**config.mk**
```make
export PLATFORM = ihp-sg13g2
export DESIGN_NAME = prom_bus_slave
export DESIGN_NICKNAME = d
export VERILOG_FILES = /design/src/rtl/soc_pkg.sv /design/src/rtl/prom_addr_decode.sv /design/src/rtl/prom_bus_slave.sv
export SDC_FILE = /design/constraint.sdc
export NUM_CORES = 1
export LEC_CHECK = 0
export BUFFER_PORTS_ARGS = -buffer_cell sg13g2_buf_2
export CORE_UTILIZATION = 45
export CTS_CLUSTER_DIAMETER = 120
export DETAILED_ROUTE_END_ITERATION = 8
export GPL_TIMING_DRIVEN = 0
export PLACE_DENSITY = 0.82
export SLEW_MARGIN = 20
export SYNTH_ARGS = -nofsm -noshare
export SYNTH_HDL_FRONTEND = slang
export SYNTH_HIERARCHICAL = 1
export SYNTH_SLANG_ARGS = --single-unit
```
**constraint.sdc**
```tcl
create_clock -name clk -period 1.5 [get_ports clk]
set_clock_uncertainty 0.15 [all_clocks]
set_input_delay 0.3 -clock clk [delete_from_list [all_inputs] [get_ports clk]]
set_output_delay 0.3 -clock clk [all_outputs]
set_load 0.02 [all_outputs]
```
**src/rtl/soc_pkg.sv**
```systemverilog
// ---------------------------------------------------------------------------
// soc_pkg
// Shared SoC definitions used by the boot-ROM bus slave and its decoder.
//   prom_state_e   : bus-slave FSM states (IDLE, READ, RESP)
//   BOOT_ROM_BASE  : byte address of boot-ROM word 0
//   BOOT_ROM_AW    : boot-ROM word-address width (1024 words)
// ---------------------------------------------------------------------------
package soc_pkg;

    typedef enum logic [1:0] {
        IDLE = 2'd0,
        READ = 2'd1,
        RESP = 2'd2
    } prom_state_e;

    localparam logic [31:0] BOOT_ROM_BASE = 32'h0000_0000;
    localparam int          BOOT_ROM_AW   = 10;

endpackage : soc_pkg

```
**src/rtl/prom_addr_decode.sv**
```systemverilog
// ---------------------------------------------------------------------------
// prom_addr_decode
// Combinational address decoder for a word-organised memory window.
// The window starts at BASE_ADDR and spans 4 << AW bytes. Only aligned
// reads inside the window hit; everything else is an error.
//   addr_i      : byte address of the request
//   we_i        : 1 = write (never a hit)
//   hit_o       : aligned read inside the window
//   err_o       : inverse of hit_o
//   word_addr_o : word index inside the window
// ---------------------------------------------------------------------------
module prom_addr_decode
    import soc_pkg::*;
#(
    parameter logic [31:0] BASE_ADDR = BOOT_ROM_BASE,
    parameter int          AW        = BOOT_ROM_AW
) (
    input  logic [31:0]   addr_i,
    input  logic          we_i,
    output logic          hit_o,
    output logic          err_o,
    output logic [AW-1:0] word_addr_o
);

    // Window size in bytes, one bit wider so that large AW cannot overflow.
    localparam logic [32:0] WIN_BYTES = 33'd4 << AW;

    logic [31:0] off;
    logic        in_win;
    logic        aligned;

    // Plain 32-bit subtraction: addresses below the base wrap to a huge
    // offset and fall outside the window, which also covers a base near 2^32.
    assign off         = addr_i - BASE_ADDR;
    assign in_win      = ({1'b0, off} < WIN_BYTES);
    assign aligned     = (addr_i[1:0] == 2'b00);
    assign hit_o       = in_win & aligned & ~we_i;
    assign err_o       = ~hit_o;
    assign word_addr_o = off[AW+1:2];

endmodule : prom_addr_decode

```
**src/rtl/prom_bus_slave.sv**
```systemverilog
// ---------------------------------------------------------------------------
// prom_bus_slave
// Valid/ready bus-slave front end for a synchronous-read boot pROM with
// one cycle of data latency. The pROM itself lives in the parent.
//   clk, reset_n           : clock, synchronous active-low reset
//   req_valid/ready/addr/we: read request channel (writes answered with error)
//   resp_valid/ready       : response channel
//   resp_rdata, resp_err   : held response data and error flag
//   rom_ad, rom_ce         : pROM word address and clock enable
//   rom_oce, rom_reset     : pROM output enable (tied 1), pROM reset
//   rom_dout               : pROM read data
// Build option PROM_BACK2BACK_EN: accept the next request in the cycle the
// current response handshakes (adds a resp_ready -> req_ready/rom_ce path).
// ---------------------------------------------------------------------------
module prom_bus_slave
    import soc_pkg::*;
#(
    parameter logic [31:0] BASE_ADDR = BOOT_ROM_BASE,
    parameter int          ROM_AW    = BOOT_ROM_AW,
    parameter int          DATA_W    = 32
) (
    input  logic              clk,
    input  logic              reset_n,
    input  logic              req_valid,
    output logic              req_ready,
    input  logic [31:0]       req_addr,
    input  logic              req_we,
    output logic              resp_valid,
    input  logic              resp_ready,
    output logic [DATA_W-1:0] resp_rdata,
    output logic              resp_err,
    output logic [ROM_AW-1:0] rom_ad,
    output logic              rom_ce,
    output logic              rom_oce,
    output logic              rom_reset,
    input  logic [DATA_W-1:0] rom_dout
);

    prom_state_e       state_q, state_d;
    logic [DATA_W-1:0] rdata_q, rdata_d;
    logic              err_q,   err_d;

    logic              dec_hit;
    logic              dec_err;
    logic              accept;

    prom_addr_decode #(
        .BASE_ADDR (BASE_ADDR),
        .AW        (ROM_AW)
    ) u_decode (
        .addr_i      (req_addr),
        .we_i        (req_we),
        .hit_o       (dec_hit),
        .err_o       (dec_err),
        .word_addr_o (rom_ad)
    );

    // The pROM samples rom_ad on the same edge that accepts the request.
    assign accept     = req_valid & req_ready;
    assign rom_ce     = accept & dec_hit;
    assign rom_oce    = 1'b1;
    assign rom_reset  = ~reset_n;
    assign resp_valid = (state_q == RESP);
    assign resp_rdata = rdata_q;
    assign resp_err   = err_q;

    // Ready is forced low while reset is held so nothing is accepted or
    // enabled on the pROM until the slave is out of reset.
    always_comb begin
        req_ready = 1'b0;
        case (state_q)
            IDLE:    req_ready = reset_n;
`ifdef PROM_BACK2BACK_EN
            RESP:    req_ready = reset_n & resp_ready;
`endif
            default: req_ready = 1'b0;
        endcase
    end

    always_comb begin
        state_d = state_q;
        rdata_d = rdata_q;
        err_d   = err_q;
        case (state_q)
            IDLE: begin
                if (accept) begin
                    if (dec_hit) begin
                        state_d = READ;
                    end else begin
                        state_d = RESP;
                        rdata_d = '0;
                        err_d   = dec_err;
                    end
                end
            end
            READ: begin
                // pROM output is valid in the cycle after the enable edge.
                state_d = RESP;
                rdata_d = rom_dout;
                err_d   = 1'b0;
            end
            RESP: begin
                if (resp_ready) begin
                    state_d = IDLE;
`ifdef PROM_BACK2BACK_EN
                    if (accept) begin
                        if (dec_hit) begin
                            state_d = READ;
                        end else begin
                            state_d = RESP;
                            rdata_d = '0;
                            err_d   = dec_err;
                        end
                    end
`endif
                end
            end
            default: state_d = IDLE;
        endcase
    end

    // Reset drops any in-flight read or held response.
    always_ff @(posedge clk) begin
        if (!reset_n) begin
            state_q <= IDLE;
            rdata_q <= '0;
            err_q   <= 1'b0;
        end else begin
            state_q <= state_d;
            rdata_q <= rdata_d;
            err_q   <= err_d;
        end
    end

endmodule : prom_bus_slave

```
## After elaboration in Yosys (flattened, before gate mapping)

Index checks and enable logic that the tools add are counted.

| cells by class | value |
|---|---|
| $lt $le $gt $ge | 1 |
| equal/unequal tests | 5 |
| multiplexer cells | 11 |
| bitwise gates (word level) | 7 |
| reduce and logical (&&, ||, !) cells | 5 |

Operators by type and width:

| kind | number |
|---|---|
| 2-to-1 mux 32 bit | 2 |
| case mux 32 bit (2 select lines) | 1 |
| less-than comparator 32 x 13 -> 1 bit (second input constant) | 1 |
| 2-to-1 mux 2 bit | 3 |
| case mux 2 bit (3 select lines) | 1 |
| bitwise AND 1 bit | 4 |
| logical NOT 2 bit | 2 |
| != test 2 bit (second input constant) | 2 |
| 2-to-1 mux 1 bit | 3 |
| NOT 1 bit | 3 |
| AND reduction 3 bit | 1 |
| equality test 2 x 1 -> 1 bit (second input constant) | 1 |
| equality test 2 bit (second input constant) | 1 |
| != test 2 x 1 -> 1 bit (second input constant) | 1 |
| case mux 1 bit (2 select lines) | 1 |
| AND reduction 2 bit | 1 |
| nonzero test 2 bit | 1 |

| storage, ports and cells | value |
|---|---|
| bits in registers | 35 |
| output and inout port bits | 48 |

## Depth between registers and ports, before layout

Gate-level depths: netlist of the first run.

| depth | value |
|---|---|
| depth in word-level cells | 7 |
| gate-level depth with buffers | 7 |

## Cells and area by module

The synthesis of the first run kept the hierarchy.

By module, submodules not included:

| module | times used | cells an instance | area each (um^2) | seq. area each (um^2) |
|---|---|---|---|---|
| prom_bus_slave | 1 | 164 | 2917.5 | 1714.6 |
| prom_addr_decode | 1 | 20 | 203.2 | 0.0 |

## Worst setup path before layout of the first run

No wires, ideal clock.

| timing | value |
|---|---|
| kind | input-to-reg |
| start | input port req_addr[30] |
| end | register rdata_q[0], in the netlist resp_rdata[0] |
| data arrival time | 1.119 ns |
| required time | 1.223 ns |
| slack | 0.104 ns |
| stages | 7 |
| buffers on the path | 1 |
| path through | nor4_2 nand4_1 nor2_1 nand2b_2 a21oi_2 buf_8 o21ai_1 |

| between the ends | value |
|---|---|
| word-level cells in the longest chain between the ends | 5 |

Ends and longest elaborated chain:

| element | RTL line | source |
|---|---|---|
| from (decl) | prom_bus_slave.sv:26 | `input logic [31:0] req_addr,` |
| less-than comparator 32 x 13 -> 1 bit | prom_addr_decode.sv:35 | `assign in_win = ({1'b0, off} < WIN_BYTES);` |
| bitwise AND 1 bit (2 in series) | prom_addr_decode.sv:37 | `assign hit_o = in_win & aligned & ~we_i;` |
| net dec_hit | prom_bus_slave.sv:43 | `logic dec_hit;` |
| != test 2 bit (no line) | - |  |
| AND reduction 3 bit (no line) | - |  |
| to (signal assigned) | prom_bus_slave.sv:130 | `rdata_q <= rdata_d;` |
| to (decl) | prom_bus_slave.sv:40 | `logic [DATA_W-1:0] rdata_q, rdata_d;` |

The timed path passes the listed nets, and every way through them passes these cells.
A chain may end at the register's enable or synchronous reset.

## Worst setup path after layout of the first run

| timing | value |
|---|---|
| start | input port req_addr[14] |
| end | output port rom_ce |

| between the ends | value |
|---|---|
| word-level cells in the longest chain between the ends | 4 |

Ends and longest elaborated chain:

| element | RTL line | source |
|---|---|---|
| less-than comparator 32 x 13 -> 1 bit | prom_addr_decode.sv:35 |  |
| bitwise AND 1 bit (2 in series) | prom_addr_decode.sv:37 |  |
| net dec_hit | prom_bus_slave.sv:43 |  |
| bitwise AND 1 bit | prom_bus_slave.sv:60 | `assign rom_ce = accept & dec_hit;` |
| to (decl) | prom_bus_slave.sv:33 | `output logic rom_ce,` |

The timed path passes the listed nets, and every way through them passes these cells.

==> flow_summary.json, run 1 <==
{
  "syn_inst": 184,
  "hold_viol": 0,
  "first_pass_iters": 4,
  "post_dp_cell_area_sq_um": 4410,
  "drc": 0,
  "fin_area_sq_um": 4850,
  "power_density_nw_per_um2": 394,
  "start_util": 0.476,
  "cpPeakStageDelay_ns": 0.16,
  "status": "finished with violations",
  "ioPinCount": 117,
  "grt_pass1_wl_um": 12500,
  "clkSlewWorstSetupHoldPaths_ns": 0.04,
  "worstPathMaxFanout": 4,
  "drt-total-wl_um": 8420,
  "path_cells": "buf_16 -> nor4_2 -> nand4_1 -> buf_1 -> nor2_2 -> and3_1 -> buf_2",
  "numCtsBuffers": 9,
  "area_growth_pct": 55.3,
  "timing.final.crit_share": 1.02,
  "grt_util_all_layers": 0.0822,
  "cts.sinks": 35,
  "gp_congestion": 0.610,
  "vias": 1785,
  "hold_class": "input pin to flip-flop",
  "numPortBuffers": 104,
  "ant_nets": 0,
  "start_kind": "input pin",
  "ys_seq_elements": 35,
  "syn_area_sq_um": 3120,
  "avgRoutedWirePerCell_um": 23.1,
  "synth.avg_cell_area_sq_um": 17.0,
  "setup_ws_ns": -0.0248,
  "maxCapViolCount": 0,
  "finalMaxSlewViolations": 0,
  "via_per_inst": 4.90,
  "tightest_slew_ns": 0.190,
  "total_power_mw": 1.91,
  "cpMaxStageDelayCell": "nor4_2",
  "clkLatencyLatePin_ns": 0.22,
  "violations": "negative setup slack",
  "yosysSeqAreaShare": 0.549,
  "grt_pass1_vias": 1944,
  "drt_iter0_drc": 81,
  "synth_warnings": 4,
  "drv_fanout": 0,
  "postCtsHoldBufs": 0,
  "critPathTopFamily": "simple AND/OR/NAND/NOR gates",
  "dieWidth_um": 118,
  "diodes": 0,
  "place_hpwl_um": 6660,
  "peakVddDrop_v": 0.00372,
  "power.leakage_nw": 141,
  "drive_gt1_frac": 0.374,
  "htree_num_levels": 3,
  "slew_headroom": 0.924,
  "worst_ep_arrival_time_ns": 1.07,
  "tap_cells": 0,
  "gr-total-overflow": 0,
  "finalCriticalPeriod_ns": 1.52,
  "clock_path_buffers": 2,
  "cts_tree": "done",
  "root_buffer": "buf_4",
  "worstSetupEndpointType": "output pin",
  "rsz0062_at_grt": "true",
  "critPathKind": "input pin to output pin",
  "holdWs_ns": 0.0927,
  "rows": 21,
  "dieHeight_um": 118,
  "setup_viol_count_final": 1,
  "critPathBufInv": 3,
  "coreArea_sq_um": 6550,
  "grt_max_degree": 9,
  "fmax_ghz": 0.656,
  "dieArea_sq_um": 14000,
  "antenna_found_initial": 0,
  "synth_cell_types": 25,
  "pre_cts_slack_ns": -0.279,
  "cp.required_ns": 1.05,
  "final.setup.tns_ns": -0.0248,
  "nets": 430
}
## cell type report
type	count	area [sq um]
buffer	24	276
multi-input combinational	121	1110
inverter	3	16.3
fill	304	1710
sequential	35	1710
tie	36	261
timing repair buffer	131	1310
clock buffer	9	131
clock inverter	5	27.2
## cells by family after synthesis
kind of cell / count (synthesis) / share of synthesized area
buf+inv: 27 / 0.0936
compound gates: 37 / 0.111
other cells: 1 / 0.00233
flops: 35 / 0.549
simple gates: 84 / 0.244
## what timing repair did
| item | CTS | global route |
|---|---|---|
| endpoints found under the setup margin | 21 | 26 |
| pin swaps | 1 | 24 |
| resized for setup | 3 | 18 |
| setup buffers | 9 | 6 |
## cell usage after synthesis, drive strengths merged
library cell | number | share of area
nor2b | 3 | 0.0099
nand2b | 2 | 0.0076
a22oi | 1 | 0.0035
and2 | 1 | 0.0029
or2 | 1 | 0.0029
buf | 24 | 0.088
o21ai | 32 | 0.093
tiehi | 1 | 0.0023
a21o | 1 | 0.0041
nor3 | 1 | 0.0029
nor4 | 5 | 0.028
nand3 | 32 | 0.093
nand2 | 33 | 0.077
nand4 | 2 | 0.0070
nor2 | 2 | 0.0047
inv | 3 | 0.0052
dfrbpq | 35 | 0.55
a21oi | 3 | 0.010
and3 | 2 | 0.0081
## per-layer routing
metal   vias to the layer above  wire, um  global-route usage
Metal1                      974         -                   -
Metal2                      780      4460               0.196
Metal3                       31      3830               0.139
Metal4                        0       133             0.00136
Metal5                        -         0                   0
## flip-flops by register name, summed over array words and instances (netlist names)
name        cells
resp_err        1
resp_rdata     32
state_q         2
## worst min-delay path, delay by kind of cell
kind	cells	cell delay, ns
AND/OR/NAND/NOR	1	0.04
AO/OA/AOI/OAI	1	0.04
buffers and inverters	1	0.06
## placed cells by master, fill, tap and decap left out
cell / n
dfrbpq_1: 35
nor4_1: 2
nand3_1: 32
buf_4: 10
or2_1: 1
nor2b_1: 2
a21oi_2: 1
nor2_1: 1
nor2_2: 1
buf_1: 35
and3_1: 2
a22oi_1: 1
inv_1: 8
and2_1: 1
a21oi_1: 2
o21ai_1: 32
nor4_2: 3
buf_2: 107
nand2b_2: 1
a21o_1: 1
nand2_1: 33
tiehi: 36
nand2b_1: 1
nor2b_2: 1
buf_16: 3
buf_8: 9
nor3_1: 1
nand4_1: 2
## power breakdown
part           internal, mW  total, mW  switching (mW)
Clock                 0.229      0.446           0.217
Combinational         0.106      0.195          0.0889
Sequential             1.26       1.27         0.00282
Total                  1.60       1.91           0.308
## worst paths after layout
kind	cells past startpoint	slack, ns	endpoint	startpoint
max reg2reg	5	0.27	resp_rdata[9]	state_q[0]
min	3	0.09	resp_rdata[24]	rom_dout[24]
min reg2reg	2	0.14	resp_rdata[19]	resp_rdata[19]
max	7	-0.02	rom_ce	req_addr[14]
## metrics by stage
step,util,instances
detailed placement,0.673,336
CTS,0.708,359
global route,0.740,364
floorplan,-,219
global placement,0.659,323
finish,0.740,364
(Power assumes the default switching activity.)
==> run 2: changes to the inputs <==
RECOVER_POWER = 25   (was default)
==> flow_summary.json, run 2 (synthesized netlist as in run 1, its figures left out) <==
{
  "status": "finished with violations",
  "violations": "negative setup slack",
  "worst_ep_arrival_time_ns": 1.07,
  "worstHoldStart": "rom_dout[7]",
  "numPortBuffers": 104,
  "wl_metal2_um": 4420,
  "metal3_length_um": 3810,
  "hold_viol": 0,
  "coreArea_sq_um": 6550,
  "finalCriticalPeriod_ns": 1.52,
  "tap_cells": 0,
  "slew_headroom": 0.924,
  "largest_reg_flops": 32,
  "antenna_found_initial": 0,
  "drc": 0,
  "tightest_slew_ns": 0.191,
  "setup_viol_count_final": 1,
  "r2r_start": "state_q[0]",
  "finalMaxSlewViolations": 0,
  "root_buffer": "buf_4",
  "maxCapViolCount": 0,
  "fin_area_sq_um": 4820,
  "cts_tree": "done",
  "grt_pass1_wl_um": 12500,
  "area_growth_pct": 54.5,
  "timing.final.crit_share": 1.02,
  "dieArea_sq_um": 14000,
  "drt_iter0_drc": 89,
  "setup_ws_ns": -0.0248,
  "first_pass_iters": 4,
  "grt_pass1_vias": 1944,
  "fmax_ghz": 0.656,
  "numCtsBuffers": 9,
  "rr_worst_depth": 5,
  "rsz0062_at_grt": "true",
  "place_hpwl_um": 6660,
  "ioPinCount": 117,
  "grt_max_degree": 9,
  "via_per_inst": 4.87,
  "power.leakage_nw": 141,
  "dieHeight_um": 118,
  "worstPathMaxFanout": 4,
  "drive_gt1_frac": 0.332,
  "cts.sinks": 35,
  "holdWs_ns": 0.0947,
  "dieWidth_um": 118,
  "holdPathEnd": "resp_rdata[7]",
  "avgRoutedWirePerCell_um": 23.0,
  "gp_congestion": 0.610,
  "layout_common_cells": "92 x buf_2, 50 x buf_1, 36 x tiehi, 35 x dfrbpq_1, 33 x nand2_1",
  "final_common_cell": "buf_2",
  "rows": 21,
  "post_dp_cell_area_sq_um": 4410,
  "holdPathStages": 3,
  "start_kind": "input pin",
  "worstReg2RegEnd": "resp_rdata[9]",
  "drv_fanout": 0,
  "power_density_nw_per_um2": 395,
  "ant_nets": 0,
  "clock_path_buffers": 2,
  "grt_util_all_layers": 0.0822,
  "regToRegSetupSlack_ns": 0.27,
  "clkLatencyLatePin_ns": 0.22,
  "cp.required_ns": 1.05,
  "nets": 430,
  "wl_metal4_um": 139,
  "critPathKind": "input pin to output pin",
  "peakVddDrop_v": 0.00370,
  "clkSlewWorstSetupHoldPaths_ns": 0.04,
  "diodes": 0,
  "start_util": 0.476,
  "final_core_util": 0.736,
  "htree_num_levels": 3,
  "drt-total-wl_um": 8380,
  "vias": 1772,
  "worstSetupEndpointType": "output pin",
  "gr-total-overflow": 0,
  "hold_class": "input pin to flip-flop"
}
run 2: cell types whose count changed in the layout (fill, tap and decap cells not counted):
cell / change
buf_1: +15
buf_2: -15
run 2: worst max path at each step:
stage                             from             end  slack, ns  depth (start not counted)
after floorplan           req_addr[30]   resp_rdata[0]       0.10                          7
after global placement    req_addr[16]  resp_rdata[14]       -0.1                          8
after detailed placement  req_addr[16]   resp_rdata[0]      -0.28                          9
after CTS                 req_addr[31]  resp_rdata[23]       0.01                          9
after global routing      req_addr[14]          rom_ce      -0.08                          7
final                     req_addr[14]          rom_ce      -0.02                          7
run 2: what timing repair did:
item	4_1_cts	5_1_grt
pin swaps	1	24
resized for setup	3	18
endpoints found under the setup margin	21	26
hold buffers	0	0
setup buffers	9	6
run 2: power breakdown:
part	switching, mW	internal [mW]	total [mW]
clock	0.215	0.229	0.444
combinational	0.0884	0.103	0.192
sequential	0.00282	1.26	1.27
total	0.306	1.60	1.90
run 2: layer usage:
metal | vias to the layer above | GRT usage | part of all wire
Metal5 | - | 0 | 0.0011
Metal2 | 767 | 0.196 | 0.53
Metal4 | 2 | 0.00136 | 0.017
Metal1 | 973 | - | -
Metal3 | 30 | 0.139 | 0.45
run 2: critical path, cell delays in order:
cell	delay (ns)
buf_16	0.06
nor4_2	0.16
nand4_1	0.15
buf_1	0.11
nor2_2	0.08
and3_1	0.13
buf_2	0.10
run 2: cell type report:
class / count / area (sq um)
tie: 36 / 261
timing repair buffer: 131 / 1280
clock inverter: 5 / 27.2
multi-input combinational: 121 / 1110
clock buffer: 9 / 131
buffer: 24 / 276
inverter: 3 / 16.3
sequential: 35 / 1710
fill: 308 / 1730
run 2: stage by stage:
step	setup WS (ns)	TNS, ns	power, mW	cells
floorplan	0.104	0	1.35	219
global placement	-0.0969	-2.30	1.43	323
detailed placement	-0.279	-6.35	1.44	336
CTS	0.0133	0	1.89	359
global route	-0.0788	-0.459	1.97	364
finish	-0.0248	-0.0248	1.90	364
